**config.mk**
```make
export PLATFORM = ihp-sg13g2
export DESIGN_NAME = alu8
export DESIGN_NICKNAME = d
export VERILOG_FILES = /design/src/rtl/alu8.sv
export SDC_FILE = /design/constraint.sdc
export NUM_CORES = 1
export LEC_CHECK = 0
export BUFFER_PORTS_ARGS = -buffer_cell sg13g2_buf_2
export CAP_MARGIN = 20
export CORE_MARGIN = 20
export CORE_UTILIZATION = 45
export CTS_BUF_LIST = sg13g2_buf_8
export CTS_CLUSTER_SIZE = 4
export DETAILED_ROUTE_END_ITERATION = 8
export GPL_ROUTABILITY_DRIVEN = 0
export GPL_TIMING_DRIVEN = 1
export MAX_ROUTING_LAYER = Metal4
export PLACE_DENSITY_LB_ADDON = 0.12
export SYNTH_ARGS = -nofsm -noshare
export SYNTH_HDL_FRONTEND = slang
export SYNTH_SLANG_ARGS = --single-unit
export TNS_END_PERCENT = 10
```
**constraint.sdc**
```tcl
create_clock -name clk -period 5.98 [get_ports clk]
set_clock_uncertainty 0.2 [all_clocks]
set_input_delay 0.897 -clock clk [delete_from_list [all_inputs] [get_ports clk]]
set_output_delay 0.897 -clock clk [all_outputs]
set_load 0.1 [all_outputs]
```
**src/rtl/alu8.sv**
```systemverilog
// alu8: 8-bit registered ALU with a 4-bit opcode, carry in and carry out.
// Interface contract: there is no handshake. Operands, carry_in and opcode are
// sampled on every rising clk edge, and the matching sum/carry_out is presented
// right after that edge and held until the next one. A new operation can be
// issued every cycle. rst is synchronous, active-high, and overrides opcode.
module alu8 (
    input  logic       clk,
    input  logic       rst,
    input  logic [7:0] in_a,
    input  logic [7:0] in_b,
    input  logic       carry_in,
    input  logic [3:0] opcode,
    output logic [7:0] sum,
    output logic       carry_out
);

    typedef enum logic [3:0] {
        OP_ADD  = 4'd0,
        OP_ADC  = 4'd1,
        OP_SUB  = 4'd2,
        OP_MUL  = 4'd3,
        OP_SBB  = 4'd4,
        OP_AND  = 4'd5,
        OP_OR   = 4'd6,
        OP_XOR  = 4'd7,
        OP_NOT  = 4'd8,
        OP_SHL  = 4'd9,
        OP_SHR  = 4'd10,
        OP_RCL  = 4'd11,
        OP_RCR  = 4'd12,
        OP_INC  = 4'd13,
        OP_DEC  = 4'd14,
        OP_PASS = 4'd15
    } op_e;

    op_e op;
    assign op = op_e'(opcode);

    // Widened intermediates: bit 8 of each 9-bit result is the carry or borrow.
    // Subtraction wraps modulo 512, so bit 8 is set exactly when the true
    // difference is negative.
    logic [8:0]  add_w;
    logic [8:0]  adc_w;
    logic [8:0]  sub_w;
    logic [8:0]  sbb_w;
    logic [15:0] mul_w;

    assign add_w = {1'b0, in_a} + {1'b0, in_b};
    assign adc_w = add_w + {8'b0, carry_in};
    assign sub_w = {1'b0, in_a} - {1'b0, in_b};
    assign sbb_w = sub_w - {8'b0, carry_in};
    assign mul_w = {8'b0, in_a} * {8'b0, in_b};

    logic [7:0] sum_d;
    logic [7:0] sum_q;
    logic       carry_d;
    logic       carry_q;

    // Select the result and flag for the current opcode.
    always_comb begin
        sum_d   = 8'h00;
        carry_d = 1'b0;
        case (op)
            OP_ADD: begin
                sum_d   = add_w[7:0];
                carry_d = add_w[8];
            end
            OP_ADC: begin
                sum_d   = adc_w[7:0];
                carry_d = adc_w[8];
            end
            OP_SUB: begin
                sum_d   = sub_w[7:0];
                carry_d = sub_w[8];
            end
            OP_MUL: begin
                sum_d   = mul_w[7:0];
                carry_d = |mul_w[15:8];
            end
            OP_SBB: begin
                sum_d   = sbb_w[7:0];
                carry_d = sbb_w[8];
            end
            OP_AND:  sum_d = in_a & in_b;
            OP_OR:   sum_d = in_a | in_b;
            OP_XOR:  sum_d = in_a ^ in_b;
            OP_NOT:  sum_d = ~in_a;
            OP_SHL: begin
                sum_d   = {in_a[6:0], 1'b0};
                carry_d = in_a[7];
            end
            OP_SHR: begin
                sum_d   = {1'b0, in_a[7:1]};
                carry_d = in_a[0];
            end
            OP_RCL: begin
                sum_d   = {in_a[6:0], carry_in};
                carry_d = in_a[7];
            end
            OP_RCR: begin
                sum_d   = {carry_in, in_a[7:1]};
                carry_d = in_a[0];
            end
            OP_INC: begin
                sum_d   = in_a + 8'd1;
                carry_d = (in_a == 8'hFF);
            end
            OP_DEC: begin
                sum_d   = in_a - 8'd1;
                carry_d = (in_a == 8'h00);
            end
            OP_PASS: sum_d = in_b;
        endcase
    end

    // Output registers; reset clears them and wins over any opcode.
    always_ff @(posedge clk) begin
        if (rst) begin
            sum_q   <= 8'h00;
            carry_q <= 1'b0;
        end else begin
            sum_q   <= sum_d;
            carry_q <= carry_d;
        end
    end

    assign sum       = sum_q;
    assign carry_out = carry_q;

endmodule

```
==> impl_results.md, run 1 <==
* CTS tree: built
* Routed vias at 5444
* Post-CTS Repair Setup Buffers at 0
* Required @ worst endpoint at 5.77 ns
* Min-delay src: rst
* RSZ-0062 raised after global routing: false
* DRT antenna net count at 0
* Synthesized area at 7927 sq um
* Routed wl Metal3 at 9131 um
* Initial antenna violation count at 0
* GRT Max-Usage Layer: Metal2
* Hold Path End: sum[4]
* Metal4 Wirelength at 1351 um
* Setup violators final at 0
* Boundary Pins at 32
* Area occupied by multi-input gates at 6719 sq um
* Nets at 828
* Largest net degree at the start of global routing at 9
* GR Util All Layers at 0.1284
* Synth top area share at 0.1374
* # hold bufs at CTS at 0
* WL/cell at 26.00 um
* Metal3 GRT Util at 0.1415
* Relative slew slack at 0.7795
* Site Rows at 34
* CTS clk-pin slew, worst paths at 0.03 ns
* Total iterations of the first detailed-routing run at 4
* Synth Instances at 772
* CP Max Fanout at 8
* H-tree depth at 1
* DRC at 0
* Placeable core area at 17030 sq um
* Core Util, Final at 0.4800
* CP max-delay cell: nor4_2
* DRT iter0 DRCs at 407
* Critical path type: in2reg
* Vias in the first global route at 5176
* First-pass GRT wire length at 32600 um
* Synth area leaders: xnor2_1 (14%), nand2_1 (9.8%), o21ai_1 (9.0%)
* Syn Area/Cell at 10.27 sq um
* CTS Root Cell: buf_8
* Fillers at 1139
* Largest stage delay, worst path at 0.30 ns
* Tap cells at 0
* Hold Crit Depth at 2
* Critical path cell sequence: buf_2 > buf_1 > buf_1 > a22oi_1 > nor4_1 > nor4_1 > nor4_2 > a21o_1 > nand3_1 > nand2_1 > xnor2_1 > a221oi_1 > nor2b_1 > a221oi_1
* CTS buffer count at 3
* Grt Metal4 use at 0.004326
* Fraction of layout cells with a size suffix above 1 at 0.04726
* Warnings, synthesis at 1
* Final Hold Viols at 0
* Number of diodes at 0
* Lkg Pwr at 569.0 nW
* Port Buf Inserts at 31
* Clk sinks at 9
* Post-synthesis sequential area ratio at 0.05563
* Setup crit start: in_b[1]
* Crit path buffers/inverters at 3
* VDD IR max at 0.001398 V
* Arrival @ worst endpoint at 3.10 ns
* Metal2 WL at 10420 um
* Post-Route WL at 20910 um
* Max-fanout violation count at 0
* Crit. End Element: register
* Final Cycle Share at 0.5540
* Worst-margin pin slew at 0.5528 ns
* Yosys top cell by area: xnor2_1
* Yosys reg bits at 9
* P&R area growth vs syn at 3.090%
* Detailed Place HPWL at 16980 um
* Fin Setup TNS at 0 ns
* Critical path's top delay family: simple AND/OR/NAND/NOR gates
* Seq. cell area at 440.9 sq um
* Grt total ovfl at 0
* Routing usage on Metal2 at 0.2356
* Max Fclk at 0.3018 GHz
* Die ar. at 29830 sq um
* Initial Utilization at 0.4656
* Die Ht at 172.7 um
* Fin crit period at 3.313 ns
* DR vias/cell at 6.771
* Tightest Hold Check Type: in2reg
* Predominant post-synthesis flop cell: dfrbpq_1
* Die width at 172.7 um
* PwrDens at 57.64 nW/um^2
* Post-CTS sizing at 0
* Number of library cell types mapped by synthesis at 33
* Outcome: finished, final reports clean
* Total of max-cap violations at 0
* Max-slew violation count at 0
* CTS max path bufs at 2
* CP Launch Type: primary input
## state kept, by name, summed over array words and instances (netlist names)
register,flops
sum,8
carry_out,1
## where the power goes
part / switching, W / internal, W
clock: 0.0000196 / 0.0000375
sequential: 0.00000117 / 0.0000897
combinational: 0.000203 / 0.000120
total: 0.000224 / 0.000247
## cells in the mapped netlist, types with 21 or more instances
library cell / number
nand3_1: 40
nand2b_1: 26
a21oi_1: 56
xnor2_1: 75
nand2_1: 107
buf_1: 61
o21ai_1: 79
nor2_1: 71
a221oi_1: 21
xor2_1: 29
inv_1: 23
a22oi_1: 32
## cells in the final DEF, fill, tap and decap left out, types with 5 or more instances in the layout
cell type  count
nor2_1        71
inv_1         24
xnor2_1       75
o21ai_1       79
a221oi_1      21
buf_2         31
tiehi          9
a22oi_1       32
nand3_1       40
dfrbpq_1       9
a21oi_1       56
nand4_1       19
nand2b_1      26
mux2_1        11
buf_1         64
nand2_1      107
nand3b_1       5
nor4_1         8
nor3_1        17
a21o_1        14
and2_1        16
nor2b_1       16
or2_1          9
xor2_1        29
## cells by family after synthesis
family,count (synthesis),synth area share
buffers and inverters,98,0.09592
muxes,11,0.02518
AOI/OAI and AO/OA,203,0.2610
DFF,9,0.05563
xor gates and xnor gates,104,0.1905
and+or+nand+nor,346,0.3709
other,1,0.0009157
## final cells by class
| class | instances | share of cell area |
|---|---|---|
| Multi-Input combinational cell | 664 | 0.8222 |
| Clock inverter | 1 | 0.0006661 |
| Inverter | 23 | 0.01532 |
| Timing Repair Buffer | 95 | 0.09125 |
| Sequential cell | 9 | 0.05395 |
| Clock buffer | 3 | 0.008659 |
| Tie cell | 9 | 0.007993 |
## per-stage QoR
| stage | worst slack, ns | cell area [sq um] | hold WS (ns) | total power (W) | cells |
|---|---|---|---|---|---|
| 2_1_floorplan | 3.142 | 7985 | 0.8986 | 0.0003453 | 780 |
| 6_report | 2.667 | 8172 | 0.7297 | 0.0004710 | 804 |
| 3_3_place_gp | 2.625 | 8096 | 0.8717 | 0.0004025 | 800 |
| 5_1_grt | 2.531 | 8172 | 0.7420 | 0.0005024 | 804 |
| 4_1_cts | 2.728 | 8172 | 0.7341 | 0.0004672 | 804 |
| 3_5_place_dp | 2.597 | 8096 | 0.8702 | 0.0004082 | 800 |
## per-layer routing
metal	share of wire	up-vias
Metal5	0	-
Metal4	0.065	0
Metal2	0.50	2521
Metal1	-	2714
Metal3	0.44	209
## worst max-delay path by stage
stage               slack [ns]  depth (start not counted)         to
floorplan                 3.14                         14  carry_out
global route              2.53                         14  carry_out
CTS                       2.73                         14  carry_out
detailed placement        2.60                         14  carry_out
finish                    2.67                         14  carry_out
global placement          2.62                         14     sum[6]
(Power assumes the default switching activity.)
==> run 2, diff against run 1 <==
Clock period 5.98 ns to 3.3 ns, I/O delays scaled along.
==> impl_results.md, run 2 (synthesis gave the netlist of run 1 again) <==
* Outcome: finished, final reports clean
* Tap cells at 0
* Lkg Pwr at 573.3 nW
* WL/cell at 26.04 um
* Most frequent CP cell: xnor2_1
* Setup violators final at 0
* Crit. End Element: register
* Critical path cell sequence: buf_2 > buf_1 > nand2_1 > xnor2_1 > xnor2_1 > xnor2_1 > xor2_1 > a21o_1 > nand4_1 > a21oi_2 > o21ai_1 > a21o_1 > a221oi_1
* Max-slew violation count at 0
* CP max-delay cell: xor2_1
* Detailed Place HPWL at 17080 um
* Die width at 172.7 um
* DRT iter0 DRCs at 469
* Total of max-cap violations at 0
* Max Fclk at 0.3546 GHz
* Worst-margin pin slew at 0.4504 ns
* Sw Share at 0.4737
* Post-DP Area at 8107 sq um
* Clk network pwr share at 0.124
* Grt total ovfl at 0
* CP Launch Type: primary input
* Core Util, Final at 0.4806
* Tightest Hold Check Type: in2reg
* Initial antenna violation count at 0
* Boundary Pins at 32
* Required @ worst endpoint at 3.07 ns
* Die ar. at 29830 sq um
* Post-CTS Repair Setup Buffers at 0
* PwrDens at 104.0 nW/um^2
* Clk sinks at 9
* Final Cycle Share at 0.8546
* Relative slew slack at 0.8204
* Max-fanout violation count at 0
* Nets at 829
* GR Util All Layers at 0.1301
* Pint at 0.0004473 W
* Number of diodes at 0
* P&R area growth vs syn at 3.227%
* CTS Root Cell: buf_8
* Placeable core area at 17030 sq um
* First-pass GRT wire length at 32890 um
* # hold bufs at CTS at 0
* Fraction of layout cells with a size suffix above 1 at 0.04969
* Critical path type: in2reg
* Top sig layer: Metal4
* Post-Route WL at 20960 um
* Overall Power at 0.0008511 W
* Final Hold Viols at 0
* Arrival @ worst endpoint at 2.59 ns
* Routed wl Metal3 at 9023 um
* Total iterations of the first detailed-routing run at 5
* Fin Hold WS at 0.3111 ns
* CTS max path bufs at 2
* Most common cell after layout, fill and taps aside: nand2_1
* Metal4 Wirelength at 1752 um
* Comb power frac at 0.683
* CTS tree: built
* Port Buf Inserts at 31
* Site Rows at 34
* Routed vias at 5573
* H-tree depth at 1
* CTS buffer count at 3
* Final Cell Area at 8183 sq um
* Switching power total at 0.0004032 W
* Max reg flops at 8
* Metal2 WL at 10190 um
* DR vias/cell at 6.923
* Leading cell types in the layout, fill and taps excluded: nand2_1 (107), o21ai_1 (79), xnor2_1 (75)
* Post-CTS sizing at 0
* Initial Utilization at 0.4656
* VDD IR max at 0.002008 V
* Vias in the first global route at 5220
* Fin crit period at 2.820 ns
* Fin Setup TNS at 0 ns
* RSZ-0062 raised after global routing: false
* Largest stage delay, worst path at 0.24 ns
* Sequential share of power at 0.193
* DRT antenna net count at 0
* CTS clk-pin slew, worst paths at 0.03 ns
* DRC at 0
* CP Max Fanout at 7
* Die Ht at 172.7 um
* Largest net degree at the start of global routing at 9
## run 2: changes by cell type in the layout (fill, tap and decap cells not counted)
cell | before | now
buf_2 | 31 | 33
buf_1 | 64 | 63
## run 2: critical path: cells and delay by family
family                    cells  cell delay [ns]
and+or+nand+nor               2             0.35
buffers and inverters         2             0.25
AOI/OAI and AO/OA             5             0.72
xor gates and xnor gates      4             0.77
## run 2: cell type report
class                           instances  area (sq um)
Clock inverter                          1         5.443
Sequential cell                         9         440.9
Timing Repair Buffer                   96         756.6
Multi-Input combinational cell        664          6719
Clock buffer                            3         70.76
Tie cell                                9         65.32
Inverter                               23         125.2
Fill cell                            1115          8843
## run 2: power groups by stage
stage / logic, W / registers, W / clock network, W
after global routing: 0.000634 / 0.000165 / 0.000116
after floorplan: 0.000420 / 0.000205 / 0
after CTS: 0.000575 / 0.000164 / 0.000110
final: 0.000581 / 0.000164 / 0.000106
after global placement: 0.000562 / 0.000166 / 0
after detailed placement: 0.000573 / 0.000166 / 0
## run 2: through the flow
stage	instances	worst slack (ns)
5_1_grt	805	0.2292
6_report	805	0.4798
4_1_cts	805	0.4668
3_5_place_dp	801	0.3340
2_1_floorplan	780	0.8636
3_3_place_gp	801	0.3856
## run 2: path summary, 6_finish.rpt
path / startpoint / end / slack, ns / cells past startpoint
max: in_b[3] / carry_out / 0.48 / 13
min: rst / sum[4] / 0.31 / 2
## run 2: per-layer routing
metal   vias to the layer above  track usage
Metal1                     2711            -
Metal2                     2556       0.2427
Metal3                      306       0.1403
Metal4                        0     0.004171
Metal5                        -            -
==> run 3, diff against run 2 <==
Settings changed: CORE_UTILIZATION 45 to 47.
==> impl_results.md, run 3 (synthesis gave the netlist of run 1 again) <==
* CTS Root Cell: buf_8
* Number of diodes at 0
* Critical path type: in2reg
* Initial Utilization at 0.4903
* Max-fanout violation count at 0
* VDD IR max at 0.003102 V
* Fin crit period at 2.862 ns
* Metal4 Wirelength at 1329 um
* Metal2 WL at 10190 um
* Crit. End Element: register
* P&R area growth vs syn at 3.777%
* Final Cell Area at 8226 sq um
* Initial antenna violation count at 0
* CTS buffer count at 3
* RSZ-0062 raised after global routing: false
* Leading cell types in the layout, fill and taps excluded: nand2_1 (107), o21ai_1 (79), xnor2_1 (75)
* Die Ht at 169.9 um
* CP Launch Type: primary input
* GR Util All Layers at 0.1336
* PwrDens at 103.2 nW/um^2
* Fillers at 1047
* Lkg Pwr at 515.0 nW
* DR vias/cell at 6.822
* Relative slew slack at 0.8349
* Detailed Place HPWL at 17180 um
* Clk network pwr share at 0.117
* Worst-margin pin slew at 0.4139 ns
* Die ar. at 28860 sq um
* Post-CTS Repair Setup Buffers at 0
* DRT iter0 DRCs at 516
* Max Fclk at 0.3494 GHz
* # hold bufs at CTS at 0
* Outcome: finished, final reports clean
* H-tree depth at 1
* Nets at 835
* Sw Share at 0.4707
* Fin Setup TNS at 0 ns
* Arrival @ worst endpoint at 2.61 ns
* Post-Route WL at 20690 um
* Total iterations of the first detailed-routing run at 4
* CTS clk-pin slew, worst paths at 0.02 ns
* Site Rows at 33
* Boundary Pins at 32
* Routed wl Metal3 at 9170 um
* Grt total ovfl at 0
* DRC at 0
* Post-DP Area at 8150 sq um
* Largest net degree at the start of global routing at 9
* Most common cell after layout, fill and taps aside: nand2_1
* Tap cells at 0
* Routed vias at 5533
* DRT antenna net count at 0
* Port Buf Inserts at 31
* WL/cell at 25.51 um
* Vias in the first global route at 5233
* Total of max-cap violations at 0
* Sequential share of power at 0.194
* Fraction of layout cells with a size suffix above 1 at 0.04932
* Max-slew violation count at 0
* Final Cycle Share at 0.8673
* Switching power total at 0.0003995 W
* Comb power frac at 0.689
* Final Hold Viols at 0
* CTS tree: built
* Die width at 169.9 um
* Tightest Hold Check Type: in2reg
* CP Max Fanout at 8
* Pint at 0.0004487 W
* CTS max path bufs at 2
* Post-CTS sizing at 0
* Max reg flops at 8
* Clk sinks at 9
* First-pass GRT wire length at 33200 um
* Setup violators final at 0
* Placeable core area at 16170 sq um
* Overall Power at 0.0008487 W
* Required @ worst endpoint at 3.05 ns
-- run 3: cell types whose count changed in the layout (fill, tap and decap cells not counted), sizes merged --
cell / before / now
buf: 99 / 105
-- run 3: cell type report --
cell class,count,area (sq um),share of cell area
Multi-Input combinational cell,664,6719,0.8167
Timing Repair Buffer,102,800.2,0.09727
Sequential cell,9,440.9,0.05360
Inverter,23,125.2,0.01522
Clock buffer,3,70.76,0.008602
Tie cell,9,65.32,0.007940
Clock inverter,1,5.443,0.0006617
-- run 3: power by group through the flow --
stage,Sequential (W),Combinational [W],Clock (W)
4_1_cts,0.000165,0.000577,0.000100
2_1_floorplan,0.000205,0.000420,0
5_1_grt,0.000165,0.000641,0.000106
6_report,0.000165,0.000584,0.0000997
3_3_place_gp,0.000166,0.000563,0
3_5_place_dp,0.000166,0.000575,0
-- run 3: worst max-delay path: stages --
cell and delay (ns):
buf_2 0.08, buf_1 0.17, buf_1 0.21, nand2_1 0.22, xnor2_1 0.26, xnor2_1 0.20
inv_1 0.06, o21ai_1 0.18, xnor2_1 0.15, a21o_1 0.10, a221oi_1 0.09, a21o_1 0.16
a221oi_1 0.22
-- run 3: layer usage --
metal	global-route usage	vias up	share of wire
Metal3	0.1466	239	0.44
Metal5	-	-	0
Metal2	0.2468	2566	0.49
Metal1	-	2728	-
Metal4	0.003509	0	0.064
-- run 3: final timing paths --
kind	endpoint	startpoint	cells past startpoint
worst max-delay path	carry_out	in_b[5]	13
worst min-delay path	sum[1]	rst	2
-- run 3: through the flow --
step             util  hold slack (ns)  setup slack [ns]  std cells
6_report       0.5089           0.2997            0.4378        811
2_1_floorplan       -           0.4966            0.8636        780
4_1_cts        0.5089           0.2985            0.4748        811
3_3_place_gp   0.5042           0.4240            0.4232        807
5_1_grt        0.5089           0.3016            0.2642        811
3_5_place_dp   0.5042           0.4281            0.3523        807
